<file path="config.mk">
export PLATFORM = asap7
export DESIGN_NAME = addr_step_gen
export DESIGN_NICKNAME = d
export VERILOG_FILES = /design/src/rtl/addr_step_pkg.sv /design/src/rtl/addr_step_gen_step_add.sv /design/src/rtl/addr_step_gen.sv
export SDC_FILE = /design/constraint.sdc
export NUM_CORES = 1
export LEC_CHECK = 0
export ABC_CLOCK_PERIOD_IN_PS = 333
export BUFFER_PORTS_ARGS = -buffer_cell BUFx3_ASAP7_75t_R
export CELL_PAD_IN_SITES_DETAIL_PLACEMENT = 1
export CELL_PAD_IN_SITES_GLOBAL_PLACEMENT = 2
export CORE_AREA = 1 1 10 10.2
export CORNER = WC
export CTS_CLUSTER_DIAMETER = 30
export DETAILED_ROUTE_END_ITERATION = 7
export DIE_AREA = 0 0 11 11.2
export PLACE_DENSITY_LB_ADDON = 0.1
export SLEW_MARGIN = 20
export SYNTH_ARGS = -nofsm -noshare
export SYNTH_HDL_FRONTEND = slang
export SYNTH_SLANG_ARGS = --single-unit
</file>
<file path="constraint.sdc">
# times in ps, capacitances in fF
create_clock -name clk -period 333 [get_ports clk]
set_input_delay 33.3 -clock clk [delete_from_list [all_inputs] [get_ports clk]]
set_output_delay 33.3 -clock clk [all_outputs]
set_load 3 [all_outputs]
</file>
<file path="src/rtl/addr_step_pkg.sv">
// Shared types and defaults for the constant-step address generator.
package addr_step_pkg;

  localparam int WIDTH_DEF = 8;
  localparam int STEP_DEF  = 2;

  typedef logic [WIDTH_DEF-1:0] addr_t;

  typedef enum logic [1:0] {
    ST_IDLE = 2'd0,
    ST_RUN  = 2'd1,
    ST_DONE = 2'd2
  } state_e;

endpackage

</file>
<file path="src/rtl/addr_step_gen_step_add.sv">
// Combinational constant-step adder: sum = a + STEP, carry is the bit-WIDTH result.
module step_add #(
  parameter int WIDTH = 8,
  parameter int STEP  = 2
) (
  input  logic [WIDTH-1:0] a_i,
  output logic [WIDTH-1:0] sum_o,
  output logic             carry_o
);

  localparam logic [WIDTH:0] STEP_EXT = (WIDTH+1)'(STEP);

  // Zero-extend by one bit so the top bit of the result is the carry-out.
  assign {carry_o, sum_o} = {1'b0, a_i} + STEP_EXT;

endmodule

</file>
<file path="src/rtl/addr_step_gen.sv">
// Burst address generator: emits count_i values from base_i stepping by STEP,
// over a valid/ready handshake. All outputs are driven straight from flops.
module addr_step_gen
  import addr_step_pkg::*;
#(
  parameter int WIDTH = WIDTH_DEF,
  parameter int STEP  = STEP_DEF
) (
  input  logic             clk,
  input  logic             rst,
  input  logic             start_i,
  input  logic [WIDTH-1:0] base_i,
  input  logic [WIDTH-1:0] count_i,
  output logic             out_valid_o,
  input  logic             out_ready_i,
  output logic [WIDTH-1:0] addr_o,
  output logic             busy_o,
  output logic             done_o,
  output logic             wrap_o
);

  state_e           state_q, state_d;
  logic [WIDTH-1:0] addr_q, addr_d;
  logic [WIDTH-1:0] rem_q, rem_d;
  logic             wrap_q, wrap_d;
  logic             valid_q, valid_d;
  logic             busy_q, busy_d;
  logic             done_q, done_d;
  logic             accept;
  logic [WIDTH-1:0] sum;
  logic             carry;

  step_add #(
    .WIDTH (WIDTH),
    .STEP  (STEP)
  ) u_step_add (
    .a_i     (addr_q),
    .sum_o   (sum),
    .carry_o (carry)
  );

  // Next-state and datapath update; output flags are decoded from the next
  // state so they land in registers together with the state itself.
  always_comb begin
    state_d = state_q;
    addr_d  = addr_q;
    rem_d   = rem_q;
    wrap_d  = wrap_q;
    accept  = valid_q & out_ready_i;
    case (state_q)
      ST_IDLE: begin
        if (start_i) begin
          wrap_d = 1'b0;
          if (count_i != '0) begin
            addr_d  = base_i;
            rem_d   = count_i;
            state_d = ST_RUN;
          end else begin
            state_d = ST_DONE;
          end
        end
      end
      ST_RUN: begin
        if (accept) begin
          addr_d = sum;
          rem_d  = rem_q - 1'b1;
          if (carry) wrap_d = 1'b1;
          // Last beat: addr still advances but is no longer presented as valid.
          if (rem_q == WIDTH'(1)) state_d = ST_DONE;
        end
      end
      ST_DONE: state_d = ST_IDLE;
      default: state_d = ST_IDLE;
    endcase
    valid_d = (state_d == ST_RUN);
    busy_d  = (state_d != ST_IDLE);
    done_d  = (state_d == ST_DONE);
  end

  // State and output registers with synchronous active-high reset.
  always_ff @(posedge clk) begin
    if (rst) begin
      state_q <= ST_IDLE;
      addr_q  <= '0;
      rem_q   <= '0;
      wrap_q  <= 1'b0;
      valid_q <= 1'b0;
      busy_q  <= 1'b0;
      done_q  <= 1'b0;
    end else begin
      state_q <= state_d;
      addr_q  <= addr_d;
      rem_q   <= rem_d;
      wrap_q  <= wrap_d;
      valid_q <= valid_d;
      busy_q  <= busy_d;
      done_q  <= done_d;
    end
  end

  assign out_valid_o = valid_q;
  assign addr_o      = addr_q;
  assign busy_o      = busy_q;
  assign done_o      = done_q;
  assign wrap_o      = wrap_q;

endmodule

</file>
# [Yosys cells after proc, flatten, opt, wreduce, memory -nomap -nowiden]
# Index checks and enable logic that the tools add are counted.
[totals] word_cells=41 ff_bits=22
[op_classes] n_mux=17 eq_ne=8 bitwise=1 addsub=2 n_reduce_logical=6
[ops] op="$mux 8" count=6
[ops] op="$pmux 8 s2" count=2
[ops] op="$add 8x2->9 const B" count=1
[ops] op="$eq 8x1->1 const B" count=1
[ops] op="$mux 2" count=4
[ops] op="$ne 2x2->1 const B" count=4
[ops] op="$reduce_and 4->1" count=2
[ops] op="$reduce_bool 8->1" count=1
[ops] op="$sub 8x1->8 const B" count=1
[ops] op="$eq 2x1->1 const B" count=2
[ops] op="$pmux 2 s2" count=1
[ops] op="$reduce_bool 2->1" count=2
[ops] op="$mux 1" count=3
[ops] op="$eq 2x2->1 const B" count=1
[ops] op="$logic_not 2->1" count=1
[ops] op="$pmux 1 s2" count=1
[ops] op="$and 1x1->1" count=1

# [Depth between registers and ports, before layout]
# Gate-level depths: netlist of the first run.
[depth] word_depth=5 mapped_depth=7 ltp_nobuf=5

# [By module]
# From an unflattened synthesis of the first run, not the netlist that was laid out.
[hier_totals] hier_cells=182 area_unflattened_um2=22.555
[modules_own_cells] mod="addr_step_gen" area_each_um2=20.893 cells_per_inst=168 n_inst=1 seq_area_each_um2=5.832
[modules_own_cells] mod="step_add" area_each_um2=1.662 cells_per_inst=14 n_inst=1 seq_area_each_um2=0.000

# [Worst setup path before layout of the first run]
# OpenSTA, ideal clock, no wires.
[synth_path] kind="reg-to-reg" startpoint="register state_q[0]" endpoint="register rem_q[6]" required_time_ps=305.2 setup_slack_ps=-33.2 arrival_ps=338.3 stages_incl_launch_ff=7 path_buffers=1 synth_period_minus_slack_ps=366.2 path_cell_list="DFFHQNx1 INVx3 NAND2x2 BUFx2 OA21x2 AND4x1 OR2x2"
[synth_between] elab_chain_cells=3
[synth_rtl] element="start, declared" line_no="addr_step_gen.sv:22" rtl="state_e state_q, state_d;"
[synth_rtl] element="start signal, assigned" line_no="addr_step_gen.sv:91" rtl="state_q <= state_d;"
[synth_rtl] element="$eq 2x1->1 or $logic_not 2->1 (tied branches)" line_no="addr_step_gen.sv:50" rtl="case (state_q)"
[synth_rtl] element="$ne 2x2->1 (no source line) or $reduce_bool 2->1 (tied branches)"
[synth_rtl] element="$reduce_and 4->1 (no source line)"
[synth_rtl] element="end signal, assigned" line_no="addr_step_gen.sv:93" rtl="rem_q <= rem_d;"
[synth_rtl] element="end, declared" line_no="addr_step_gen.sv:24" rtl="logic [WIDTH-1:0] rem_q, rem_d;"
# Several ways; a longest one is shown, not always the timed one.
# A chain may end at the register's enable or synchronous reset.

# [Worst setup path in the final report of the first run]
# Ends and elaborated chain as after synthesis.

==> results of run 1 <==
[flip-flops by register name, summed over array words and instances (netlist names)]
signal,count
rem_q,8
wrap_o,1
busy_o,1
state_q,2
addr_o,8
[kinds of logic after synthesis]
group | Yosys count | synth area share [%]
flops | 20 | 30.1
simple gates | 48 | 23.3
buf+inv | 40 | 15.0
compound gates | 57 | 31.6
[layer usage]
metal / vias to the layer above / part of all wire (%)
M1: 693 / -
M2: 948 / 41
M3: 71 / 49
M4: 19 / 5.7
M5: 0 / 3.6
M6: 0 / 0
M7: - / 0
[power groups by stage]
stage               logic [mW]  registers (mW)  clock network, mW
finish                  0.0697          0.0670             0.0282
global route            0.0734          0.0674             0.0303
CTS                     0.0682          0.0670             0.0294
detailed placement      0.0626          0.0693                  0
global placement        0.0624          0.0693                  0
floorplan               0.0473          0.0704                  0
[what timing repair did]
action,4_1_cts,5_1_grt
gates resized for setup,18,6
pin swaps,13,12
hold endpoints to repair,5,0
hold buffers,3,0
gates cloned,1,0
setup endpoints to repair,19,20
setup buffers,7,5
[path summary, 6_finish.rpt]
path,from,endpoint,slack [ps],cells past startpoint
worst min-delay path,base_i[5],addr_o[5],8,4
worst max register to register,state_q[0],rem_q[6],-26,6
worst max-delay path,state_q[0],rem_q[6],-26,6
worst min register to register,wrap_o,wrap_o,87,1
[critical path, stage by stage (launching register included)]
cell	delay [ps]
DFFHQNx1	113
INVx3	41
NAND2x2	25
AOI21x1	43
BUFx3	42
AND4x1	41
OR2x2	29
[layout by cell type, fill, tap and decap left out, types with 2 or more instances in the layout]
cell,instances
AND2x4,3
AND3x1,8
OR2x2,3
OR4x1,5
AO21x1,22
OA211x2,7
BUFx2,31
NOR2x1,12
INVx1,16
NAND2x1,4
AND2x2,4
OA21x2,4
AOI211x1,3
OR3x1,2
DFFHQNx1,20
BUFx3,37
NAND2x2,2
BUFx6f,11
OAI21x1,5
AO32x1,9
INVx3,2
AND4x1,4
AOI21x1,4
[per-stage QoR]
stage / power, mW / utilization (%)
2_1_floorplan: 0.118 / -
3_3_place_gp: 0.132 / 30.8
3_5_place_dp: 0.132 / 30.8
4_1_cts: 0.165 / 33.0
5_1_grt: 0.171 / 33.8
6_report: 0.165 / 33.8
[layout make-up]
class	instances	area [µm²]
inverter	18	0.831
timing repair buffer	77	7.00
clock inverter	1	0.0729
tap	66	1.92
multi-input combinational	106	11.1
sequential	20	5.83
fill	504	52.9
clock buffer	3	0.219
==> impl_summary.txt, run 1 <==
----------------------------------------------------
[Run status]
  Run status ... complete, but fails checks
  Violations in the final reports ... setup timing

[GRT]
  Highest-utilization routing layer at the global route stage ... M2
  Global-route total usage across every layer ... 5.61%
  Maximum number of pins on one net before global-route repair ... 17
  Global routing usage on M4 ... 1.75%
  M2 usage ... 12.1%
  Wire length of the first global-routing pass ... 862 µm
  M3 Track Usage GR ... 11.7%
  Number of global-route vias before repair ... 1761
  GRT Residual Overflow ... 0

[Logic synthesis]
  Most instantiated library cell after synthesis ... AO21x1
  Count of yosys warnings during synthesis ... 1
  Async set-or-reset flop fraction in the synthesized netlist ... 0%
  Yosys cell types ... 27
  Post-synth top cells ... 23 x AO21x1, 20 x DFFHQNx1, 16 x INVx1
  Number of synthesized register bits ... 20
  Synth Flop Type ... DFFHQNx1
  Library cell occupying the most area in the post-synthesis netlist ... DFFHQNx1
  Cell Area, Synth ... 19.4 µm²
  Post-Synthesis Mean Instance Area ... 0.117 µm²
  Sequential share of the synthesized area ... approximately 30%
  Total nets after synthesis ... ~190
  Cell types with the largest area share after synthesis ... DFFHQNx1 30%, AO21x1 10%, AO32x1 5.4%
  Fraction of synthesized cell area taken by the top area cell type ... 30.1%
  Instance count of the mapped netlist ... around 170

[Pwr]
  Clock network fraction of design power ... 17.1%
  Net Sw Frac ... 33.4%
  Sequential group share of total power ... 40.6%
  Power per cell area ... slightly above 6000 mW/mm²
  Max IR drop VDD ... 1.47 mV
  Combinational share of power ... 42.3%
  Cell internal power dissipation ... 0.109 mW
  Net Switching ... approximately 0.055 mW
  Pleak ... ~340 nW

[Min path]
  HP Class ... input port to flip-flop

[Die]
  Starting utilization of the core area ... 24.3%
  Core ar. ... 79.9 µm²
  Area enclosed by the die boundary ... 123 µm²
  Number of top-level design ports ... 32
  Number of core rows ... 33
  Overall die width ... 11 µm
  Vertical extent of the die ... 11.2 µm

[Placed design]
  Total placed cells including tap cells ... 272
  Count of buffers from port buffering ... 31
  Post-DP HPWL ... around 410 µm
  Placed Instance Area ... 24.6 µm²
  Worst-case setup slack after placement ... -28.5 ps
  RePlAce Congestion ... 0.521

[Final layout]
  Post-synthesis to final-layout area growth ... 39.2%
  Final cell count without fillers ... 291
  Fraction of layout cells with a size suffix above 1 ... 48.9%
  Post-route design area ... approximately 27 µm²
  Ant. Diodes ... 0
  Number of nets in the layout ... approximately 250

[Route]
  DR iter-0 viols ... 32
  M3 wire len ... 271 µm
  Mean number of vias per cell ... 5.95
  Routed len/inst ... 1.88 µm
  Post-route M2 wirelength ... 225 µm
  Total routed wirelength ... around 550 µm
  M4 layer wire length in the routed design ... 31 µm
  Post-route DRC ... 0
  Vias post-DR ... 1731
  Antenna Nets Post-Route ... 0
  Drt first pass iters ... 4

[Clock tree]
  Clock transition at the registers of the reported paths ... approximately 66 ps
  CTS H-Tree Depth ... 1
  CTS tree ... built
  Maximum buffer depth of the clock tree ... 2
  Cts bufs inserted ... 3
  Clock Sinks ... 20
  Clock tree root buffer cell ... BUFx2
  Clock latency on the worst-skew pair ... 75 ps

[Timing]
  Maximum clock skew at final layout ... 9.60 ps
  Number of hold-slack violations in the final timing report ... 0
  FMAX ... 2790 MHz
  Tmin final ... 359 ps
  Number of setup violations in the final report ... 16
  Max-Slew Margin vs Limit ... 71.1%
  Worst hold margin ... 8.36 ps
  Actual transition at the worst max-transition pin ... about 90 ps
  Unrepaired setup endpoints after global routing ... yes
  Number of slew-limit violations in the final report ... 0
  Final cycle utilization of the critical path ... 108%
  Sum of negative setup slack ... -230 ps
  Minimum setup slack in the final design ... -26.0 ps

[Setup path]
  Nature of the critical path endpoint ... flip-flop
  Required time worst endpoint ... 387 ps
  CP Launch Type ... flip-flop
  Signal arrival time at the worst endpoint ... 413 ps
  Highest fanout seen on the critical path ... 7
  Worst setup path class ... flip-flop to flip-flop

[Run]
  Count of max-cap constraint violations ... 0

----------------------------------------------------
(Power assumes the default switching activity.)
==> inputs of run 2 (changes only) <==
--- a/config.mk
+++ b/config.mk
@@ -9,11 +9,12 @@
 export BUFFER_PORTS_ARGS = -buffer_cell BUFx3_ASAP7_75t_R
 export CELL_PAD_IN_SITES_DETAIL_PLACEMENT = 1
 export CELL_PAD_IN_SITES_GLOBAL_PLACEMENT = 2
-export CORE_AREA = 1 1 10 10.2
+export CORE_AREA = 1 1 9.2 9.4
 export CORNER = WC
+export CTS_BUF_LIST = BUFx16f_ASAP7_75t_R
 export CTS_CLUSTER_DIAMETER = 30
 export DETAILED_ROUTE_END_ITERATION = 7
-export DIE_AREA = 0 0 11 11.2
+export DIE_AREA = 0 0 10.2 10.4
 export PLACE_DENSITY_LB_ADDON = 0.1
 export SLEW_MARGIN = 20
 export SYNTH_ARGS = -nofsm -noshare
==> run 2 against run 1 <==
The run still ends with setup timing unresolved. Hold slack improved by 28 ps. Register-to-register slack gained 19 ps. Sequential share of layout area is essentially flat. Sequential cell count unchanged. Core utilization is 7.0 points higher. Via count down 0.64%. Combinational power fell by 3%. Wire length decreased by 5.7%. Clock-buffer cell count is the same. Sequential power rose by 1%. First-iteration DRC count decreased by 9.4%. Total power increased by 26%.
==> impl_summary.txt, run 2 (synthesized netlist as in run 1, its figures left out) <==
----------------------------------------------------
[Timing]
  Final cycle utilization of the critical path ... 102%
  Max-Slew Margin vs Limit ... 64.2%
  Unrepaired setup endpoints after global routing ... yes
  Tmin final ... 340 ps
  Number of hold-slack violations in the final timing report ... 0
  FMAX ... a little under 3000 MHz
  Minimum setup slack in the final design ... -6.59 ps
  Number of setup violations in the final report ... 11
  Maximum clock skew at final layout ... 1.87 ps
  Sum of negative setup slack ... -38.4 ps
  Actual transition at the worst max-transition pin ... 115 ps
  Number of slew-limit violations in the final report ... 0

[Pwr]
  Combinational share of power ... between 30% and 40%
  Clock network fraction of design power ... about a third
  Pleak ... 344 nW
  Power per cell area ... 7750 mW/mm²
  Cell internal power dissipation ... 0.150 mW
  Net Switching ... 0.0585 mW
  Net Sw Frac ... 28.0%
  Max IR drop VDD ... 3.03 mV
  Sequential group share of total power ... 32.6%

[Setup path]
  Worst setup path class ... flip-flop to flip-flop
  Worst r2r dst ... addr_o[2]
  Crit Reg-Reg Startpoint ... state_q[0]
  Depth of the worst register-to-register path ... 6
  Required time worst endpoint ... between 300 and 400 ps
  Nature of the critical path endpoint ... flip-flop
  CP Launch Type ... flip-flop
  Flop2flop setup slack ... -7 ps
  Signal arrival time at the worst endpoint ... between 300 and 400 ps
  Highest fanout seen on the critical path ... 9

[GRT]
  M3 Track Usage GR ... a little under an eighth
  Maximum number of pins on one net before global-route repair ... 13
  M2 usage ... about 14%
  Number of global-route vias before repair ... 1783
  GRT Residual Overflow ... 0
  Global-route total usage across every layer ... 6.09%
  Highest-utilization routing layer at the global route stage ... M2
  Global routing usage on M4 ... around 1.8%
  Wire length of the first global-routing pass ... 819 µm

[Route]
  Routed len/inst ... 1.83 µm
  Mean number of vias per cell ... 6.10
  DR iter-0 viols ... 29
  Drt first pass iters ... 2
  Total routed wirelength ... just over 500 µm
  Antenna Nets Post-Route ... 0
  Post-route DRC ... 0
  Vias post-DR ... around 1.7k

[Final layout]
  Fraction of layout cells with a size suffix above 1 ... 49.5%
  Total area of sequential cells ... 5.83 µm²
  Combined area of the multi-input logic cells ... 11.1 µm²
  Post-route design area ... 26.9 µm²
  Post-synthesis to final-layout area growth ... 39.0%
  Most frequent standard cell in the layout excluding fill and tap cells ... BUFx3
  Number of nets in the layout ... 243
  Commonest cells after routing, fill and taps aside ... 35 x BUFx3, 34 x BUFx2, 22 x AO21x1, 20 x DFFHQNx1, 16 x INVx1
  Fill cell count ... 452
  Ant. Diodes ... 0

[Die]
  Number of core rows ... 30
  Overall die width ... 10.2 µm
  Vertical extent of the die ... about 10 µm
  Core ar. ... 66.0 µm²
  Area enclosed by the die boundary ... 106 µm²
  Starting utilization of the core area ... between 20 and 30%
  Number of top-level design ports ... 32

[Placed design]
  Worst-case setup slack after placement ... -23.0 ps
  Post-DP HPWL ... 404 µm
  Count of buffers from port buffering ... 31
  RePlAce Congestion ... 0.538
  Placed Instance Area ... 24.7 µm²

[Clock tree]
  CTS tree ... built
  CTS H-Tree Depth ... 1
  Clock tree root buffer cell ... BUFx16f
  Clock Sinks ... 20
  Maximum buffer depth of the clock tree ... 2
  Cts bufs inserted ... 3
  Clock latency on the worst-skew pair ... 51 ps
  Clock transition at the registers of the reported paths ... ~15 ps

[Min path]
  Terminating pin of the worst hold path ... busy_o
  Cells on Worst Hold Path ... 2
  Origin of the worst min-delay path ... start_i
  HP Class ... input port to flip-flop

[Run status]
  Run status ... complete, but fails checks
  Violations in the final reports ... setup timing

[Run]
  Count of max-cap constraint violations ... 0

----------------------------------------------------
-- run 2: cell count changes in the layout (fill, tap and decap cells not counted), sizes merged --
cell	delta
BUF	-2
AND2	-1
-- run 2: layer usage --
layer,vias up,routed length [µm]
M7,-,0
M6,0,0
M5,0,24
M4,27,25
M3,73,243
M2,934,223
M1,686,-
-- run 2: power groups by stage --
| stage | Clock, mW | Sequential, mW | Combinational [mW] |
|---|---|---|---|
| after floorplan | 0 | 0.0704 | 0.0473 |
| after global placement | 0 | 0.0693 | 0.0622 |
| after detailed placement | 0 | 0.0694 | 0.0627 |
| after CTS | 0.0729 | 0.0681 | 0.0654 |
| after global routing | 0.0748 | 0.0684 | 0.0709 |
| final | 0.0726 | 0.0680 | 0.0679 |
-- run 2: final cells by class --
type,instances,share of cell area [%]
Clock buffer,3,3.57
Clock inverter,1,0.217
Inverter,18,3.09
Multi-Input combinational cell,105,41.1
Sequential cell,20,21.7
Tap cell,60,6.50
Timing Repair Buffer,75,23.8
-- run 2: per-stage QoR --
| stage | std cells | utilization [%] | hold WS, ps | power [mW] |
|---|---|---|---|---|
| 2_1_floorplan | 165 | - | 69.3 | 0.118 |
| 3_3_place_gp | 269 | 37.4 | 87.4 | 0.132 |
| 3_5_place_dp | 269 | 37.4 | 89.2 | 0.132 |
| 4_1_cts | 277 | 39.8 | 36.3 | 0.206 |
| 5_1_grt | 282 | 40.8 | 37.3 | 0.214 |
| 6_report | 282 | 40.8 | 36.8 | 0.209 |
-- run 2: how the worst max path moves through the flow --
stage / slack (ps) / startpoint / depth (start not counted) / to
finish: -7 / state_q[0] / 6 / addr_o[2]
global route: -17 / state_q[0] / 6 / addr_o[4]
CTS: -9 / state_q[0] / 5 / state_q[1]
detailed placement: -23 / state_q[0] / 6 / rem_q[6]
global placement: -25 / state_q[0] / 6 / rem_q[6]
floorplan: -22 / state_q[0] / 6 / rem_q[6]
-- run 2: worst max-delay path: stages (launching register included) --
cell and delay [ps]:
DFFHQNx1 99, INVx3 42, BUFx3 39, AND2x4 39, BUFx2 36, AO21x1 27, AO32x1 36
-- run 2: repair_timing --
| action | in CTS | in global routing |
|---|---|---|
| hold buffers | 0 | 0 |
| pin swaps | 4 | 9 |
| endpoints found under the setup margin | 16 | 15 |
| gates resized for setup | 6 | 6 |
| cloned | 0 | 0 |
| setup buffers | 4 | 5 |
==> inputs of run 3 (changes only) <==
--- a/config.mk
+++ b/config.mk
@@ -9,13 +9,14 @@
 export BUFFER_PORTS_ARGS = -buffer_cell BUFx3_ASAP7_75t_R
 export CELL_PAD_IN_SITES_DETAIL_PLACEMENT = 1
 export CELL_PAD_IN_SITES_GLOBAL_PLACEMENT = 2
-export CORE_AREA = 1 1 9.2 9.4
+export CORE_AREA = 1 1 8.9 9.1
 export CORNER = WC
-export CTS_BUF_LIST = BUFx16f_ASAP7_75t_R
+export CTS_BUF_LIST = BUFx4_ASAP7_75t_R
 export CTS_CLUSTER_DIAMETER = 30
 export DETAILED_ROUTE_END_ITERATION = 7
-export DIE_AREA = 0 0 10.2 10.4
+export DIE_AREA = 0 0 9.9 10.1
 export PLACE_DENSITY_LB_ADDON = 0.1
+export REMOVE_ABC_BUFFERS = 1
 export SLEW_MARGIN = 20
 export SYNTH_ARGS = -nofsm -noshare
 export SYNTH_HDL_FRONTEND = slang
==> run 3 against run 2 <==
The run still ends with setup timing unresolved. Cell count fell by 0.71%. Clock power is 55% lower. Hold slack worse by 33 ps. Largest cell class unchanged.
==> impl_summary.txt, run 3 (synthesized netlist as in run 1, its figures left out) <==
----------------------------------------------------
[Timing]
  Final cycle utilization of the critical path ... 103%
  Actual transition at the worst max-transition pin ... 113 ps
  Unrepaired setup endpoints after global routing ... yes
  Number of slew-limit violations in the final report ... 0
  Sum of negative setup slack ... -39.5 ps
  Worst hold margin ... 3.89 ps
  Number of setup violations in the final report ... 6
  Minimum setup slack in the final design ... -10.3 ps
  Tmin final ... 343 ps
  Max-Slew Margin vs Limit ... 64.8%
  FMAX ... 2910 MHz
  Number of hold-slack violations in the final timing report ... 0
  Maximum clock skew at final layout ... 3.91 ps

[Die]
  Number of core rows ... 29
  Core ar. ... 61.3 µm²
  Overall die width ... 9.90 µm
  Vertical extent of the die ... 10.1 µm
  Starting utilization of the core area ... 31.6%
  Number of top-level design ports ... 32
  Area enclosed by the die boundary ... approximately 100 µm²

[Final layout]
  Number of nets in the layout ... 243
  Most frequent standard cell in the layout excluding fill and tap cells ... BUFx3
  Ant. Diodes ... 0
  Commonest cells after routing, fill and taps aside ... 36 x BUFx3, 33 x BUFx2, 21 x AO21x1, 20 x DFFHQNx1, 16 x INVx1
  Post-route design area ... between 20 and 30 µm²
  Fraction of layout cells with a size suffix above 1 ... 48.2%
  Post-synthesis to final-layout area growth ... 33.6%
  Final cell count without fillers ... 280

[Pwr]
  Power per cell area ... 6400 mW/mm²
  Pleak ... 325 nW
  Max IR drop VDD ... 1.31 mV
  Pwr Total ... 0.166 mW

[Setup path]
  Worst setup path class ... flip-flop to flip-flop
  Signal arrival time at the worst endpoint ... 400 ps
  CP Launch Type ... flip-flop
  Nature of the critical path endpoint ... flip-flop
  Highest fanout seen on the critical path ... 6
  Required time worst endpoint ... 390 ps

[Clock tree]
  Maximum buffer depth of the clock tree ... 2
  CTS H-Tree Depth ... 1
  Clock Sinks ... 20
  Clock transition at the registers of the reported paths ... 38 ps
  Cts bufs inserted ... 3
  Clock latency on the worst-skew pair ... 76 ps
  CTS tree ... built
  Post-CTS Hold Buffers ... 0
  Clock tree root buffer cell ... BUFx4

[Placed design]
  Count of buffers from port buffering ... 31
  Placed Instance Area ... 24.6 µm²
  RePlAce Congestion ... approximately 0.55
  Post-DP HPWL ... about 410 µm
  Total placed cells including tap cells ... 269

[Route]
  Total routed wirelength ... 519 µm
  Post-route DRC ... 0
  DR iter-0 viols ... 40
  Drt first pass iters ... 2
  Antenna Nets Post-Route ... 0
  Mean number of vias per cell ... 6.15
  Vias post-DR ... ~1.7k
  Routed len/inst ... 1.85 µm

[GRT]
  M3 Track Usage GR ... 13.5%
  Highest-utilization routing layer at the global route stage ... M2
  Global routing usage on M4 ... under 10%
  Number of global-route vias before repair ... 1758
  GRT Residual Overflow ... 0
  Wire length of the first global-routing pass ... 807 µm
  Global-route total usage across every layer ... around 6.5%
  M2 usage ... roughly 14%
  Maximum number of pins on one net before global-route repair ... 13

[Min path]
  HP Class ... input port to flip-flop

[Run]
  Count of max-cap constraint violations ... 0

[Run status]
  Run status ... complete, but fails checks
  Violations in the final reports ... setup timing

----------------------------------------------------
## run 3: final cells by class
type	count	area [µm²]
fill	414	35.4
multi-input combinational	105	10.7
timing repair buffer	75	6.43
sequential	20	5.83
tap	58	1.69
inverter	18	0.831
clock buffer	3	0.306
clock inverter	1	0.0583
## run 3: worst paths after layout
kind	from	to	slack, ps	cells past startpoint
setup / recovery	state_q[0]	rem_q[0]	-10	6
hold / removal	start_i	busy_o	4	2
setup reg to reg	state_q[0]	rem_q[0]	-10	6
hold reg to reg	wrap_o	wrap_o	88	1
## run 3: timing repair
item | 4_1_cts | 5_1_grt
setup buffers | 3 | 4
resized for setup | 9 | 4
gates cloned | 0 | 0
pin swaps | 0 | 5
hold endpoints to repair | 0 | 0
endpoints found under the setup margin | 16 | 19
## run 3: power by group
group          total (mW)  switching (mW)  internal (mW)
sequential         0.0670         0.00364         0.0633
combinational      0.0661          0.0305         0.0354
clock              0.0325          0.0191         0.0134
total               0.166          0.0532          0.112
## run 3: worst max-delay path, cell delays in order, from the launching register on
cell      delay (ps)
DFFHQNx1         102
AND2x2            41
OAI21x1           23
AOI21x1           49
BUFx3             46
AO21x1            26
OA211x2           38
## run 3: stage by stage
stage	util (%)	setup slack, ps
2_1_floorplan	-	-45.9
3_3_place_gp	40.1	-15.8
3_5_place_dp	40.1	-19.9
4_1_cts	41.5	-9.97
5_1_grt	42.2	-21.1
6_report	42.2	-10.3
## run 3: per-layer routing
layer	routed length (µm)	vias up
M4	34	20
M7	0	-
M1	-	686
M2	208	938
M5	16	0
M3	259	79
M6	0	0
